===== config.mk =====
export PLATFORM = asap7
export DESIGN_NAME = multicycle_datapath
export DESIGN_NICKNAME = d
export VERILOG_FILES = /design/src/rtl/multicycle_pkg.sv /design/src/rtl/mc_alu.sv /design/src/rtl/multicycle_datapath.sv
export SDC_FILE = /design/constraint.sdc
export NUM_CORES = 1
export LEC_CHECK = 0
export BUFFER_PORTS_ARGS = -buffer_cell BUFx2_ASAP7_75t_R
export CORE_MARGIN = 1.2
export CORE_UTILIZATION = 44
export CORNER = BC
export DETAILED_ROUTE_END_ITERATION = 16
export GPL_TIMING_DRIVEN = 0
export PLACE_DENSITY = 0.72
export SETUP_SLACK_MARGIN = 2.0
export SYNTH_ARGS = -nofsm -noshare
export SYNTH_HDL_FRONTEND = slang
export SYNTH_SLANG_ARGS = --single-unit

===== constraint.sdc =====
# times in ps, capacitances in fF
create_clock -name clock -period 845 [get_ports clock]
set_input_delay 42.25 -clock clock [delete_from_list [all_inputs] [get_ports clock]]
set_output_delay 42.25 -clock clock [all_outputs]
set_load 1 [all_outputs]

===== src/rtl/multicycle_pkg.sv =====
// Shared definitions for the multicycle controller/datapath pair.
// The controller drives {s1,s2} with these encodings in state C and D.
package multicycle_pkg;

  localparam int DEFAULT_WIDTH = 8;

  typedef logic [1:0] op_t;

  localparam op_t OP_LOADB = 2'b00;
  localparam op_t OP_ADD   = 2'b10;
  localparam op_t OP_SUB   = 2'b01;
  localparam op_t OP_RSVD  = 2'b11;

  // True for the two encodings that produce an arithmetic result.
  function automatic logic is_arith(input op_t op);
    return (op == OP_ADD) || (op == OP_SUB);
  endfunction

endpackage


===== src/rtl/mc_alu.sv =====
// Combinational WIDTH-bit add/subtract unit.
// o_carry is the carry-out for add and the borrow (a < b unsigned) for subtract.
// o_overflow follows the two's-complement sign rule for the selected operation.
module mc_alu #(
  parameter int WIDTH = 8
) (
  input  logic [WIDTH-1:0] i_a,
  input  logic [WIDTH-1:0] i_b,
  input  logic             i_sub,
  output logic [WIDTH-1:0] o_sum,
  output logic             o_carry,
  output logic             o_overflow
);

  logic [WIDTH:0] w_ext;
  logic           w_sign_a;
  logic           w_sign_b;
  logic           w_sign_r;

  // Zero-extended operands: bit WIDTH of the difference is exactly the borrow.
  assign w_ext = i_sub ? ({1'b0, i_a} - {1'b0, i_b})
                       : ({1'b0, i_a} + {1'b0, i_b});

  assign o_sum   = w_ext[WIDTH-1:0];
  assign o_carry = w_ext[WIDTH];

  assign w_sign_a = i_a[WIDTH-1];
  assign w_sign_b = i_b[WIDTH-1];
  assign w_sign_r = w_ext[WIDTH-1];

  // Add overflows when like-signed operands give a differently signed sum;
  // subtract overflows when unlike-signed operands flip the minuend's sign.
  assign o_overflow = i_sub ? ((w_sign_a != w_sign_b) && (w_sign_r != w_sign_a))
                            : ((w_sign_a == w_sign_b) && (w_sign_r != w_sign_a));

endmodule


===== src/rtl/multicycle_datapath.sv =====
// Datapath driven by the multicycle controller's control word.
// Holds accumulator, operand register, flags and the result/valid/ack handshake;
// arithmetic itself lives in mc_alu.
module multicycle_datapath
  import multicycle_pkg::*;
#(
  parameter int WIDTH = DEFAULT_WIDTH
) (
  input  logic             clock,
  input  logic             reset,
  input  logic             e,
  input  logic             s0,
  input  logic             s1,
  input  logic             s2,
  input  logic             done,
  input  logic [WIDTH-1:0] data_a,
  input  logic [WIDTH-1:0] data_b,
  output logic [WIDTH-1:0] result,
  output logic             result_valid,
  input  logic             result_ack,
  output logic             carry,
  output logic             overflow,
  output logic             overrun,
  output logic             error
);

  logic [WIDTH-1:0] r_acc;
  logic [WIDTH-1:0] r_opb;
  logic [WIDTH-1:0] r_result;
  logic             r_result_valid;
  logic             r_carry;
  logic             r_overflow;
  logic             r_overrun;
  logic             r_error;

  op_t              w_op;
  logic             w_capture;
  logic [WIDTH-1:0] w_sum;
  logic             w_alu_carry;
  logic             w_alu_overflow;

  assign w_op = {s1, s2};

  // s0/s1/s2 may be X while e=0, so every use of the decode is qualified by e.
  assign w_capture = e && done && s0 && is_arith(w_op);

  mc_alu #(
    .WIDTH (WIDTH)
  ) u_alu (
    .i_a        (r_acc),
    .i_b        (r_opb),
    .i_sub      (w_op == OP_SUB),
    .o_sum      (w_sum),
    .o_carry    (w_alu_carry),
    .o_overflow (w_alu_overflow)
  );

  // Control-word decode: operand loads, accumulate, flags and reserved-op detection.
  always_ff @(posedge clock or posedge reset) begin
    if (reset) begin
      r_acc      <= '0;
      r_opb      <= '0;
      r_carry    <= 1'b0;
      r_overflow <= 1'b0;
      r_error    <= 1'b0;
    end else if (e) begin
      // NOTE: non-blocking assignments here let r_acc read its old value in the
      // ALU this cycle while the new value is scheduled for the edge.
      if (!s0) begin
        r_acc <= data_a;
      end else begin
        case (w_op)
          OP_LOADB: r_opb <= data_b;
          OP_ADD,
          OP_SUB: begin
            r_acc      <= w_sum;
            r_carry    <= w_alu_carry;
            r_overflow <= w_alu_overflow;
          end
          default: r_error <= 1'b1;
        endcase
      end
    end
  end

  // Result capture and valid/ack handshake; a capture always beats an ack.
  always_ff @(posedge clock or posedge reset) begin
    if (reset) begin
      r_result       <= '0;
      r_result_valid <= 1'b0;
      r_overrun      <= 1'b0;
    end else if (w_capture) begin
      r_result       <= w_sum;
      r_result_valid <= 1'b1;
      if (r_result_valid && !result_ack) begin
        r_overrun <= 1'b1;
      end
    end else if (result_ack) begin
      r_result_valid <= 1'b0;
    end
  end

  assign result       = r_result;
  assign result_valid = r_result_valid;
  assign carry        = r_carry;
  assign overflow     = r_overflow;
  assign overrun      = r_overrun;
  assign error        = r_error;

endmodule

Word level (Yosys, flattened, before mapping). Index checks and enable logic that the tools add are counted.

Magnitude comparators: 0. Reduce and logical (&&, ||, !) cells: 17. Multiplexer cells: 6. Bitwise logic cells: 1. Multiply operators: 0. Add/subtract/negate cells: 2. Equal/unequal tests: 6. Shift operators: 0. Divide/modulo/power cells: 0.

Operator list (count): 2-to-1 mux 8 bit (2); adder 8 x 8 -> 9 bit (1); 2-to-1 mux 9 bit (1); AND reduction 3 bit (3); subtractor 8 x 8 -> 9 bit (1); logical AND 1 bit (6); AND reduction 2 bit (2); 2-to-1 mux 1 bit (3); OR reduction 3 bit (1); equality test 2 x 1 -> 1 bit (second input constant) (1); equality test 2 bit (second input constant) (1); zero test 2 bit (1); inequality test 1 bit (2); inequality test 2 x 1 -> 1 bit (second input constant) (1); nonzero test 2 bit (1); OR reduction 2 bit (1); equality test 1 bit (1); zero test 1 bit (1); logical OR 1 bit (1); inverter 1 bit (1).

Word-level logic and storage cells: 40. Bits in registers: 29. Bits of input ports: 24. Memories: 0. Output and inout port bits: 13. Bits in writable memories: 0. Latch bits: 0. ROM bits: 0.

Logic depth before layout (Yosys ltp). Gate-level depths: netlist of the first run.

Depth in word-level cells: 5. Mapped depth: 11. Gate-level depth less buffers: 11.

Hierarchy. From an unflattened synthesis of the first run, not the netlist that was laid out.

Cell total of the unflattened synthesis: 235. Area total of the unflattened synthesis: 31.070 um^2.

Modules (own cells, without submodules): multicycle_datapath (seq. area each 10.993 um^2, instances 1, cells an instance 144, area an instance 20.879 um^2); mc_alu (seq. area each 0.000 um^2, instances 1, cells an instance 91, area an instance 10.191 um^2).

Worst setup path before layout of the first run. No wires, ideal clock.

Path type: input-to-reg. Start point: input port s2. End point: register r_acc[7]. Setup time: 14.8 ps. Cell stages on the path: 11. Data required time: 830.2 ps. Slack: 554.4 ps. Buffers on the path: 1. Arrival: 275.9 ps. Path through: BUFx2 AO21x1 XNOR2x2 FAx1 INVx1 FAx1 MAJx2 AO221x1 OA211x2 XNOR2x1 OA211x2.

Longest elaborated chain between the ends: 4. Elaborated cells on any way between the ends: 8. Classes of those cells: eq/ne: 3; mux: 3; reduce/logical: 2.

Ends and longest elaborated chain: start: declaration (line multicycle_datapath.sv:14) `input logic s2,`; equality test 2 bit / equality test 2 x 1 -> 1 bit (equally long branches) (line multicycle_datapath.sv:72, multicycle_datapath.sv:52); OR reduction 2 bit / 2-to-1 mux 9 bit (equally long branches) (line multicycle_datapath.sv:72, mc_alu.sv:21); inequality test 2 x 1 -> 1 bit (no line) / 2-to-1 mux 8 bit (equally long branches); AND reduction 2 bit (no line) / 2-to-1 mux 8 bit (equally long branches); end signal: assignment (line multicycle_datapath.sv:70) `r_acc <= data_a;`; end signal: assignment (line multicycle_datapath.sv:76) `r_acc <= w_sum;`; end: declaration (line multicycle_datapath.sv:27) `logic [WIDTH-1:0] r_acc;`.

Parallel ways exist; a longest one is shown, timed or not. The select of a mux whose other input is x is not followed. A chain may end at the register's enable or synchronous reset.

Final worst setup path of the first run.
Start point: register r_opb[0]. End point: register r_acc[7].

Longest elaborated chain between the ends: 4. Elaborated cells on any way between the ends: 5. Classes of those cells: add/sub: 2; mux: 3.

Ends and longest elaborated chain: start: declaration (line multicycle_datapath.sv:28) `logic [WIDTH-1:0] r_opb;`; start signal: assignment (line multicycle_datapath.sv:73) `OP_LOADB: r_opb <= data_b;`; adder 8 x 8 -> 9 bit / subtractor 8 x 8 -> 9 bit (equally long branches) (line mc_alu.sv:22, mc_alu.sv:21); 2-to-1 mux 9 bit * (line mc_alu.sv:21) `assign w_ext = i_sub ? ({1'b0, i_a} - {1'b0, i_b})`; 2-to-1 mux 8 bit * (line multicycle_datapath.sv:72) `case (w_op)`; 2-to-1 mux 8 bit * (line multicycle_datapath.sv:69) `if (!s0) begin`.

Every way passes the cells marked *; elsewhere a longest branch is shown, timed or not. The select of a mux whose other input is x is not followed.

==> summary.txt, run 1 <==
Status
  – Status: finished, final reports clean

Clock tree
  – Clk slew on worst S/H paths: 23 ps
  – Clock Tree Buf Depth: 2
  – H-tree lvl count: 2
  – CTS sink count: 29
  – Setup Buffers After CTS: 0
  – CTS tree: built
  – CTS Buf Count: 5
  – Clock root buffer: BUFx2
  – Hold buffer count at cts: 0
  – CTS resizes: 0
  – Worst skew pair latency: 37 ps

Logic synthesis
  – Post-Syn Instances: 204
  – Yosys warns: 1
  – Synthesized cell area: 28.7 µm²
  – Post-synth top area share: 38.3%
  – Synth unique cells: 33
  – Largest area contributor in the netlist: DFFASRHQNx1
  – Sequential-to-total area share from yosys stat: 38.3%
  – Ranking of synthesized cells by area: DFFASRHQNx1, OA21x2, AO21x1
  – Yosys reg bits: 29
  – Syn Area/Cell: 0.141 µm²

Finish
  – Most frequent cells in the layout: BUFx2, DFFASRHQNx1, TIEHIx1, INVx1, AO21x1
  – # fillers: 365
  – Final Core Density: 56.0%
  – Layout area overhead: 22.3%
  – Share of cells above drive strength 1: 42.9%
  – Diode count: 0
  – Commonest non-fill, non-tap cell in the layout: BUFx2
  – NumNets Final: 300

Critical path
  – Worst r2r src: r_opb[0]
  – WP data arrival: 320 ps
  – Worst stage delay on the critical path: 45 ps
  – Worst Path Required: 870 ps
  – Crit path launch type: register
  – Crit path kind: register to register
  – Crit path max fanout: 8
  – Critical Path Source: r_opb[0]
  – CP max-delay cell: DFFASRHQNx1
  – Endpoint kind of the worst setup timing path: register
  – Critical Path End: r_acc[7]
  – Delay-heaviest family, CP: compound AO/OA/AOI/OAI gates
  – Buf/Inv on CP: 2
  – R2R Setup Slk: 550 ps
  – Levels on crit path: 11
  – RR Endpoint: r_acc[7]
  – Crit path cell chain: BUFx6f -> AO21x1 -> XNOR2x2 -> FAx1 -> INVx1 -> FAx1 -> MAJx2 -> AO221x1 -> OA211x2 -> XNOR2x1 -> OA211x2
  – R2R cell count: 11

STA
  – RSZ-0062 raised after global routing: false
  – Hold Fails Final Rpt: 0
  – Max-slew violation count: 0
  – Setup TNS: 0 ps
  – Crit path time final: 295 ps
  – Final-report setup violation count: 0
  – Slew headroom: 43.5%
  – Fmax: 3380 MHz
  – Tcrit/Tclk final: 35.0%
  – Worst-Margin Slew: 181 ps
  – Clk_skew: 3.17 ps

Global route
  – Grt total ovfl: 0
  – Largest net degree at the start of global routing: 30
  – Vias in the first global route: 1973
  – First-pass GRT wire length: 858 µm
  – Global Route Usage Sum: 6.02%

Routing
  – Iteration-0 DRC Markers: 44
  – DRT M2 WL: 205 µm
  – M3 WL: 239 µm
  – Drt wl/cell: 1.53 µm
  – DR WL M4: 49 µm
  – Total Wirelength: 510 µm
  – Vias: 1956
  – Initial DRT Pass Iterations: 3
  – DRC violations left: 0
  – Antenna Nets Post-Route: 0
  – Vias per cell: 5.87

Pwr
  – Static Leakage: 19.2 nW
  – Peak supply drop: 1630 µV
  – Cell Pwr Density: 8020 nW/µm²

Min path
  – Hold depth: 2
  – Hold WC Path Type: input port to register

Place
  – GPL Wtd Cong: 0.512
  – DPL Wire Length: 403 µm
  – IO buf count: 35

Floorplanning
  – Starting density of the core: 45.8%
  – I/O pin cnt: 37
  – Num rows: 29
  – Die Width: 10.5 µm
  – Core ar.: 62.6 µm²
  – Die Span Y: 10.5 µm
  – Die area: 110 µm²

Run
  – MaxCap Viol Count: 0
per-layer routing:
| layer | track usage, % | share of wire (%) |
|---|---|---|
| M7 | 0 | 0 |
| M6 | 0 | 0 |
| M5 | 1.86 | 2.7 |
| M4 | 3.07 | 9.6 |
| M3 | 11.9 | 47 |
| M2 | 12.6 | 40 |
registers in the layout (all words and copies together), names as in the netlist:
signal / flops
r_acc: 8
overflow: 1
error: 1
result: 8
result_valid: 1
overrun: 1
carry: 1
r_opb: 8
layout make-up:
| cell class | count | area, µm² | share of cell area [%] |
|---|---|---|---|
| Sequential cell | 29 | 11.0 | 31.4 |
| Tie cell | 29 | 1.27 | 3.62 |
| Inverter | 24 | 1.05 | 2.99 |
| Clock buffer | 7 | 0.831 | 2.37 |
| Buffer | 9 | 0.729 | 2.08 |
| Multi-Input combinational cell | 141 | 15.9 | 45.2 |
| Clock inverter | 1 | 0.0875 | 0.249 |
| Tap cell | 58 | 1.69 | 4.82 |
| Timing Repair Buffer | 35 | 2.55 | 7.28 |
synthesized netlist by cell type:
cell and count:
AND2x2 7, AND3x1 6, AND4x1 1, AND4x2 2
AO21x1 21, AO221x1 1, AO22x1 3, AO31x2 1
AO32x1 2, AOI21x1 5, BUFx2 8, BUFx6f 1
DFFASRHQNx1 29, FAx1 2, INVx1 24, MAJx2 4
NAND2x1 18, NOR2x1 4, NOR3x1 1, OA211x2 5
OA21x2 20, OA22x2 1, OA31x2 1, OAI21x1 1
OR2x2 4, OR2x4 1, OR3x1 5, OR4x1 2
TIEHIx1 1, XNOR2x1 1, XNOR2x2 10, XOR2x1 2
XOR2x2 10
stage by stage:
stage	power, mW	instance area [µm²]	std cells	hold WS [ps]	worst slack (ps)
after floorplan	0.216	29.9	232	35.9	554
after global placement	0.237	34.1	325	37.2	530
after detailed placement	0.239	34.1	325	37.1	529
after CTS	0.283	35.1	333	7.47	549
after global routing	0.292	35.1	333	6.14	540
final	0.281	35.1	333	8.20	550
logic make-up after synthesis:
family | synth area share (%)
other | 0.153
xor gates and xnor gates | 13.0
adders and majority gates | 3.25
and+or+nand+nor | 16.3
DFF | 38.3
AOI/OAI and AO/OA | 22.8
buffers and inverters | 6.20
where the power goes:
part           leakage (nW)  switching (mW)  internal, mW  total, mW
logic                  14.9          0.0626        0.0879      0.151
clock network         0.739          0.0199        0.0246     0.0445
registers              3.55          0.0136        0.0726     0.0862
total                  19.2          0.0961         0.185      0.281
worst min-delay path by stage:
stage / slack (ps) / from / to
after floorplan: 36 / overrun / overrun
after global placement: 37 / overrun / overrun
after detailed placement: 37 / overrun / overrun
after CTS: 7 / result_ack / result_valid
after global routing: 6 / result_ack / result_valid
final: 8 / result_ack / result_valid
No activity file was read; power rests on OpenSTA's default activity.
==> run 2: changes to the inputs <==
==> constraint.sdc (replaced) <==
# times in ps, capacitances in fF
create_clock -name clock -period 290 [get_ports clock]
set_input_delay 14.5 -clock clock [delete_from_list [all_inputs] [get_ports clock]]
set_output_delay 14.5 -clock clock [all_outputs]
set_load 1 [all_outputs]
==> run 2 against run 1 <==
Combinational power increased to 3.0 times the previous value. Routed wire length increased by 4.9%. Final cell count increased by 6.6%. Non-clock buffer count increased by 22. Clock skew decreased by 0.10 ps. Power increased to 3.0 times the previous value. Flip-flop and latch count unchanged. Critical path depth decreased by 1. Worst hold slack got worse by 6.1 ps. Fmax increased by 6.6%. Highest routed layer unchanged.
==> summary.txt, run 2 (same netlist as run 1, synthesis figures left out) <==
Critical path
  – Crit path max fanout: 2
  – Worst Path Required: 315 ps
  – CP max-delay cell: DFFASRHQNx1
  – Crit path launch type: register
  – Worst r2r src: r_opb[0]
  – Critical Path Source: r_opb[0]
  – Levels on crit path: 10
  – Critical Path End: r_acc[7]
  – Buf/Inv on CP: 1
  – Crit path cell chain: AO21x1 -> XNOR2x2 -> FAx1 -> INVx1 -> FAx1 -> MAJx2 -> AO221x1 -> OA211x2 -> XNOR2x1 -> OA211x2
  – R2R Setup Slk: 13 ps
  – WP data arrival: 302 ps
  – R2R cell count: 10
  – Endpoint kind of the worst setup timing path: register
  – Delay-heaviest family, CP: compound AO/OA/AOI/OAI gates
  – Worst stage delay on the critical path: 48 ps
  – RR Endpoint: r_acc[7]
  – Crit path kind: register to register

Clock tree
  – Clock Tree Buf Depth: 2
  – CTS tree: built
  – H-tree lvl count: 2
  – CTS sink count: 29
  – Worst skew pair latency: 37 ps
  – Clk slew on worst S/H paths: 23 ps
  – Clock root buffer: BUFx2
  – CTS Buf Count: 5

Place
  – GPL Wtd Cong: 0.512
  – IO buf count: 35
  – DPL Wire Length: 403 µm
  – Setup Slack @ Placement: -1.95 ps

Global route
  – First-pass GRT wire length: 892 µm
  – Vias in the first global route: 2064
  – M2 Use GR: 12.6%
  – M4 usage: 3.18%
  – Global Route Usage Sum: 6.25%
  – Grt total ovfl: 0
  – GR peak layer: M3
  – Global-route track usage on M3: 12.8%
  – Largest net degree at the start of global routing: 30

Finish
  – NumNets Final: 322
  – Layout area overhead: 28.0%
  – Diode count: 0
  – Commonest non-fill, non-tap cell in the layout: BUFx2
  – Share of cells above drive strength 1: 47.5%
  – Most frequent cells in the layout: BUFx2, DFFASRHQNx1, TIEHIx1, INVx1, AO21x1

Pwr
  – Static Leakage: 20.2 nW
  – Peak supply drop: 4980 µV
  – Cell Pwr Density: 22700 nW/µm²
  – Final total power: 0.835 mW

Routing
  – Total Wirelength: 535 µm
  – M3 WL: 258 µm
  – DRT M2 WL: 208 µm
  – DR WL M4: 53 µm
  – Initial DRT Pass Iterations: 3
  – Vias per cell: 5.87
  – Drt wl/cell: 1.51 µm
  – Vias: 2084
  – Antenna Nets Post-Route: 0
  – DRC violations left: 0
  – Iteration-0 DRC Markers: 57

STA
  – Max-slew violation count: 0
  – Final-report setup violation count: 0
  – Tcrit/Tclk final: 95.6%
  – RSZ-0062 raised after global routing: false
  – Worst-Margin Slew: 183 ps
  – Hold Fails Final Rpt: 0
  – Crit path time final: 277 ps
  – Slew headroom: 42.8%
  – Clk_skew: 3.06 ps
  – Setup ws final: 12.9 ps
  – Fmax: 3610 MHz

Min path
  – Hold_sp: data_a[4]
  – Hold WC Path Type: input port to register

Floorplanning
  – Starting density of the core: 45.8%
  – Die Width: 10.5 µm
  – Num rows: 29
  – Core ar.: 62.6 µm²
  – Die Span Y: 10.5 µm
  – Die area: 110 µm²
  – I/O pin cnt: 37

Status
  – Status: finished, final reports clean

Run
  – MaxCap Viol Count: 0
==> run 2: cell types whose count changed in the layout (fill, tap and decap cells not counted) <==
cell | previous run | this run
BUFx3 | 0 | 2
INVx2 | 0 | 1
BUFx2 | 48 | 68
INVx1 | 24 | 23
==> run 2: routing by layer <==
metal  share of wire, %  vias up
M6                    0        0
M5                  2.6        0
M3                   48       97
M2                   39     1144
M7                    0        -
M1                    -      828
M4                  9.9       15
==> run 2: worst min-delay path, stage by stage <==
cell and delay, ps:
BUFx2 11, NAND2x1 6, OA211x2 17, AOI21x1 5
==> run 2: where the power goes <==
group	leakage, nW	total, mW	internal (mW)	switching (mW)
sequential	3.55	0.251	0.212	0.0399
clock	0.739	0.129	0.0717	0.0577
combinational	15.9	0.454	0.267	0.186
==> run 2: worst min path at each step <==
stage                         to  slack, ps  cells past startpoint
detailed placement  result_valid         24                      2
floorplan           result_valid         10                      1
global route            r_acc[4]        0.3                      4
global placement    result_valid         24                      2
finish                  r_acc[4]          2                      4
CTS                     r_acc[4]        0.6                      4
==> run 2: cell type report <==
| type | instances | area [µm²] |
|---|---|---|
| Clock buffer | 7 | 0.831 |
| Timing Repair Buffer | 58 | 4.33 |
| Multi-Input combinational cell | 141 | 15.9 |
| Fill cell | 365 | 25.9 |
| Tap cell | 58 | 1.69 |
| Clock inverter | 1 | 0.0875 |
| Buffer | 8 | 0.583 |
| Inverter | 24 | 1.06 |
| Sequential cell | 29 | 11.0 |
| Tie cell | 29 | 1.27 |
==> run 2: timing repair <==
item | in CTS | in global routing
pin swaps | 3 | 5
endpoints found under the setup margin | 3 | 2
gates resized for setup | 0 | 1
endpoints found under the hold margin | 10 | 1
setup buffers | 2 | 1
hold buffers | 19 | 1
==> run 2: metrics by stage <==
stage / util [%] / instances / hold slack, ps / TNS, ps / area [µm²]
2_1_floorplan: - / 232 / 10.2 / 0 / 29.9
3_3_place_gp: 54.6 / 325 / 23.5 / 0 / 34.1
3_5_place_dp: 54.6 / 325 / 23.6 / -1.95 / 34.1
4_1_cts: 58.6 / 354 / 0.567 / 0 / 36.7
5_1_grt: 58.7 / 355 / 0.328 / 0 / 36.7
6_report: 58.7 / 355 / 2.10 / 0 / 36.7
==> run 3: changes to the inputs <==
--- a/config.mk
+++ b/config.mk
@@ -12,7 +12,9 @@
 export DETAILED_ROUTE_END_ITERATION = 16
 export GPL_TIMING_DRIVEN = 0
 export PLACE_DENSITY = 0.72
+export REMOVE_ABC_BUFFERS = 1
 export SETUP_SLACK_MARGIN = 2.0
+export SLEW_MARGIN = 20
 export SYNTH_ARGS = -nofsm -noshare
 export SYNTH_HDL_FRONTEND = slang
 export SYNTH_SLANG_ARGS = --single-unit
==> run 3 against run 2 <==
Non-clock buffer count down 4. Critical path depth unchanged. Global-route usage decreased by 0.41 points. Combinational power decreased by 2%. Sequential power up 2%. Critical path type unchanged. Die area is the same. Highest routed layer unchanged. Fmax grew 0.80%. Routed wire length decreased by 6.0%.
==> summary.txt, run 3 (same netlist as run 1, synthesis figures left out) <==
Status
  – Status: finished, final reports clean

Place
  – IO buf count: 36
  – DPL Wire Length: 379 µm
  – Post-placement cell count: 317
  – GPL Wtd Cong: 0.506

Clock tree
  – CTS Buf Count: 5
  – Clk slew on worst S/H paths: 24 ps
  – H-tree lvl count: 2
  – Clock Tree Buf Depth: 2
  – CTS sink count: 29
  – Clock root buffer: BUFx2
  – Worst skew pair latency: 37 ps
  – CTS tree: built

Finish
  – Diode count: 0
  – Commonest non-fill, non-tap cell in the layout: BUFx2
  – Final Non-Filler Cells: 351
  – Layout area overhead: 26.8%
  – Most frequent cells in the layout: BUFx2, DFFASRHQNx1, TIEHIx1, INVx1, AO21x1
  – Final Core Density: 58.1%
  – Share of cells above drive strength 1: 46.4%
  – NumNets Final: 318

Critical path
  – CP max-delay cell: DFFASRHQNx1
  – Most Frequent Cell on Critical Path: OA211x2
  – Crit path launch type: register
  – Worst stage delay on the critical path: 46 ps
  – Worst Path Required: 313 ps
  – Crit path cell chain: BUFx3 -> AO22x1 -> XOR2x2 -> INVx1 -> FAx1 -> MAJx2 -> AO221x1 -> OA211x2 -> XNOR2x1 -> OA211x2
  – Crit path kind: register to register
  – Buf/Inv on CP: 2
  – WP data arrival: 298 ps
  – Crit path max fanout: 6
  – Endpoint kind of the worst setup timing path: register
  – Delay-heaviest family, CP: compound AO/OA/AOI/OAI gates

Floorplanning
  – Num rows: 29
  – Starting density of the core: 45.8%
  – I/O pin cnt: 37
  – Core ar.: 62.6 µm²
  – Die Span Y: 10.5 µm
  – Die area: 110 µm²
  – Die Width: 10.5 µm

Routing
  – Antenna Nets Post-Route: 0
  – Vias: 2032
  – Initial DRT Pass Iterations: 2
  – DRC violations left: 0
  – Iteration-0 DRC Markers: 48
  – Drt wl/cell: 1.43 µm
  – Total Wirelength: 503 µm
  – Vias per cell: 5.79

Pwr
  – Static Leakage: 19.9 nW
  – Cell Pwr Density: 22800 nW/µm²
  – Clock power share: 15.5%
  – Switch Pwr: 0.280 mW
  – Final total power: 0.828 mW
  – Peak supply drop: 4610 µV
  – P_int: 0.549 mW
  – Reg power frac: 30.8%
  – Comb pwr share: 53.7%
  – Switching Share: 33.8%

STA
  – Hold Fails Final Rpt: 0
  – Final-report setup violation count: 0
  – Slew headroom: 42.8%
  – Setup TNS: 0 ps
  – Max-slew violation count: 0
  – Fmax: 3640 MHz
  – RSZ-0062 raised after global routing: false
  – Worst-Margin Slew: 183 ps
  – Tcrit/Tclk final: 94.8%
  – Crit path time final: 275 ps
  – Clk_skew: 3.56 ps

Run
  – MaxCap Viol Count: 0

Global route
  – First-pass GRT wire length: 839 µm
  – Global Route Usage Sum: 5.84%
  – Grt total ovfl: 0
  – Largest net degree at the start of global routing: 30
  – Vias in the first global route: 1856

Min path
  – Hold WC Path Type: input port to register
run 3: changes by cell type in the layout (fill, tap and decap cells not counted), sizes merged:
cell,change
BUF,-4
run 3: final timing paths:
kind                       startpoint   endpoint  slack, ps  cells after the start
max reg2reg                  r_opb[0]   r_acc[7]         15                     10
max in group asynchronous       reset   r_acc[2]        240                      2
min in group asynchronous       reset  result[4]         20                      2
min reg2reg                   overrun    overrun         38                      1
min                         data_a[1]   r_acc[1]          6                      5
max                          r_opb[0]   r_acc[7]         15                     10
run 3: cell type report:
class,instances,area [µm²]
Clock buffer,7,0.831
Clock inverter,1,0.0875
Fill cell,341,26.2
Inverter,24,1.05
Multi-Input combinational cell,141,15.9
Sequential cell,29,11.0
Tap cell,58,1.69
Tie cell,29,1.27
Timing Repair Buffer,62,4.59
run 3: worst min-delay path: cells and delay by family:
| kind | cells | cell delay (ps) |
|---|---|---|
| AO/OA/AOI/OAI | 2 | 21 |
| AND/OR/NAND/NOR | 2 | 11 |
| buffers and inverters | 1 | 11 |
run 3: power by group through the flow:
stage,logic (mW),clock network (mW),registers [mW]
final,0.445,0.128,0.255
after CTS,0.436,0.130,0.256
after global placement,0.422,0,0.261
after global routing,0.466,0.136,0.259
after detailed placement,0.426,0,0.262
after floorplan,0.366,0,0.256
run 3: per-stage QoR:
stage,hold WS [ps],setup slack (ps),cell area (µm²)
floorplan,10.2,5.93,29.2
global placement,23.5,-6.09,33.5
detailed placement,23.9,-7.74,33.5
CTS,0.0251,8.45,35.5
global route,3.56,5.70,36.4
finish,5.70,15.1,36.4
run 3: routing by layer:
metal / wire [µm] / vias up / share of wire, % / GRT usage [%]
M7: 0 / - / 0 / 0
M6: 0 / 0 / 0 / 0
M5: 14 / 0 / 2.8 / 1.59
M4: 41 / 16 / 8.2 / 2.63
M3: 235 / 94 / 47 / 10.9
M2: 212 / 1104 / 42 / 13.5
M1: - / 818 / - / -
run 3: repair_timing:
| item | in CTS | in global routing |
|---|---|---|
| resized for setup | 0 | 0 |
| hold buffers | 11 | 10 |
| endpoints found under the setup margin | 3 | 1 |
| pin swaps | 0 | 2 |
| setup buffers | 3 | 2 |
| endpoints found under the hold margin | 10 | 10 |
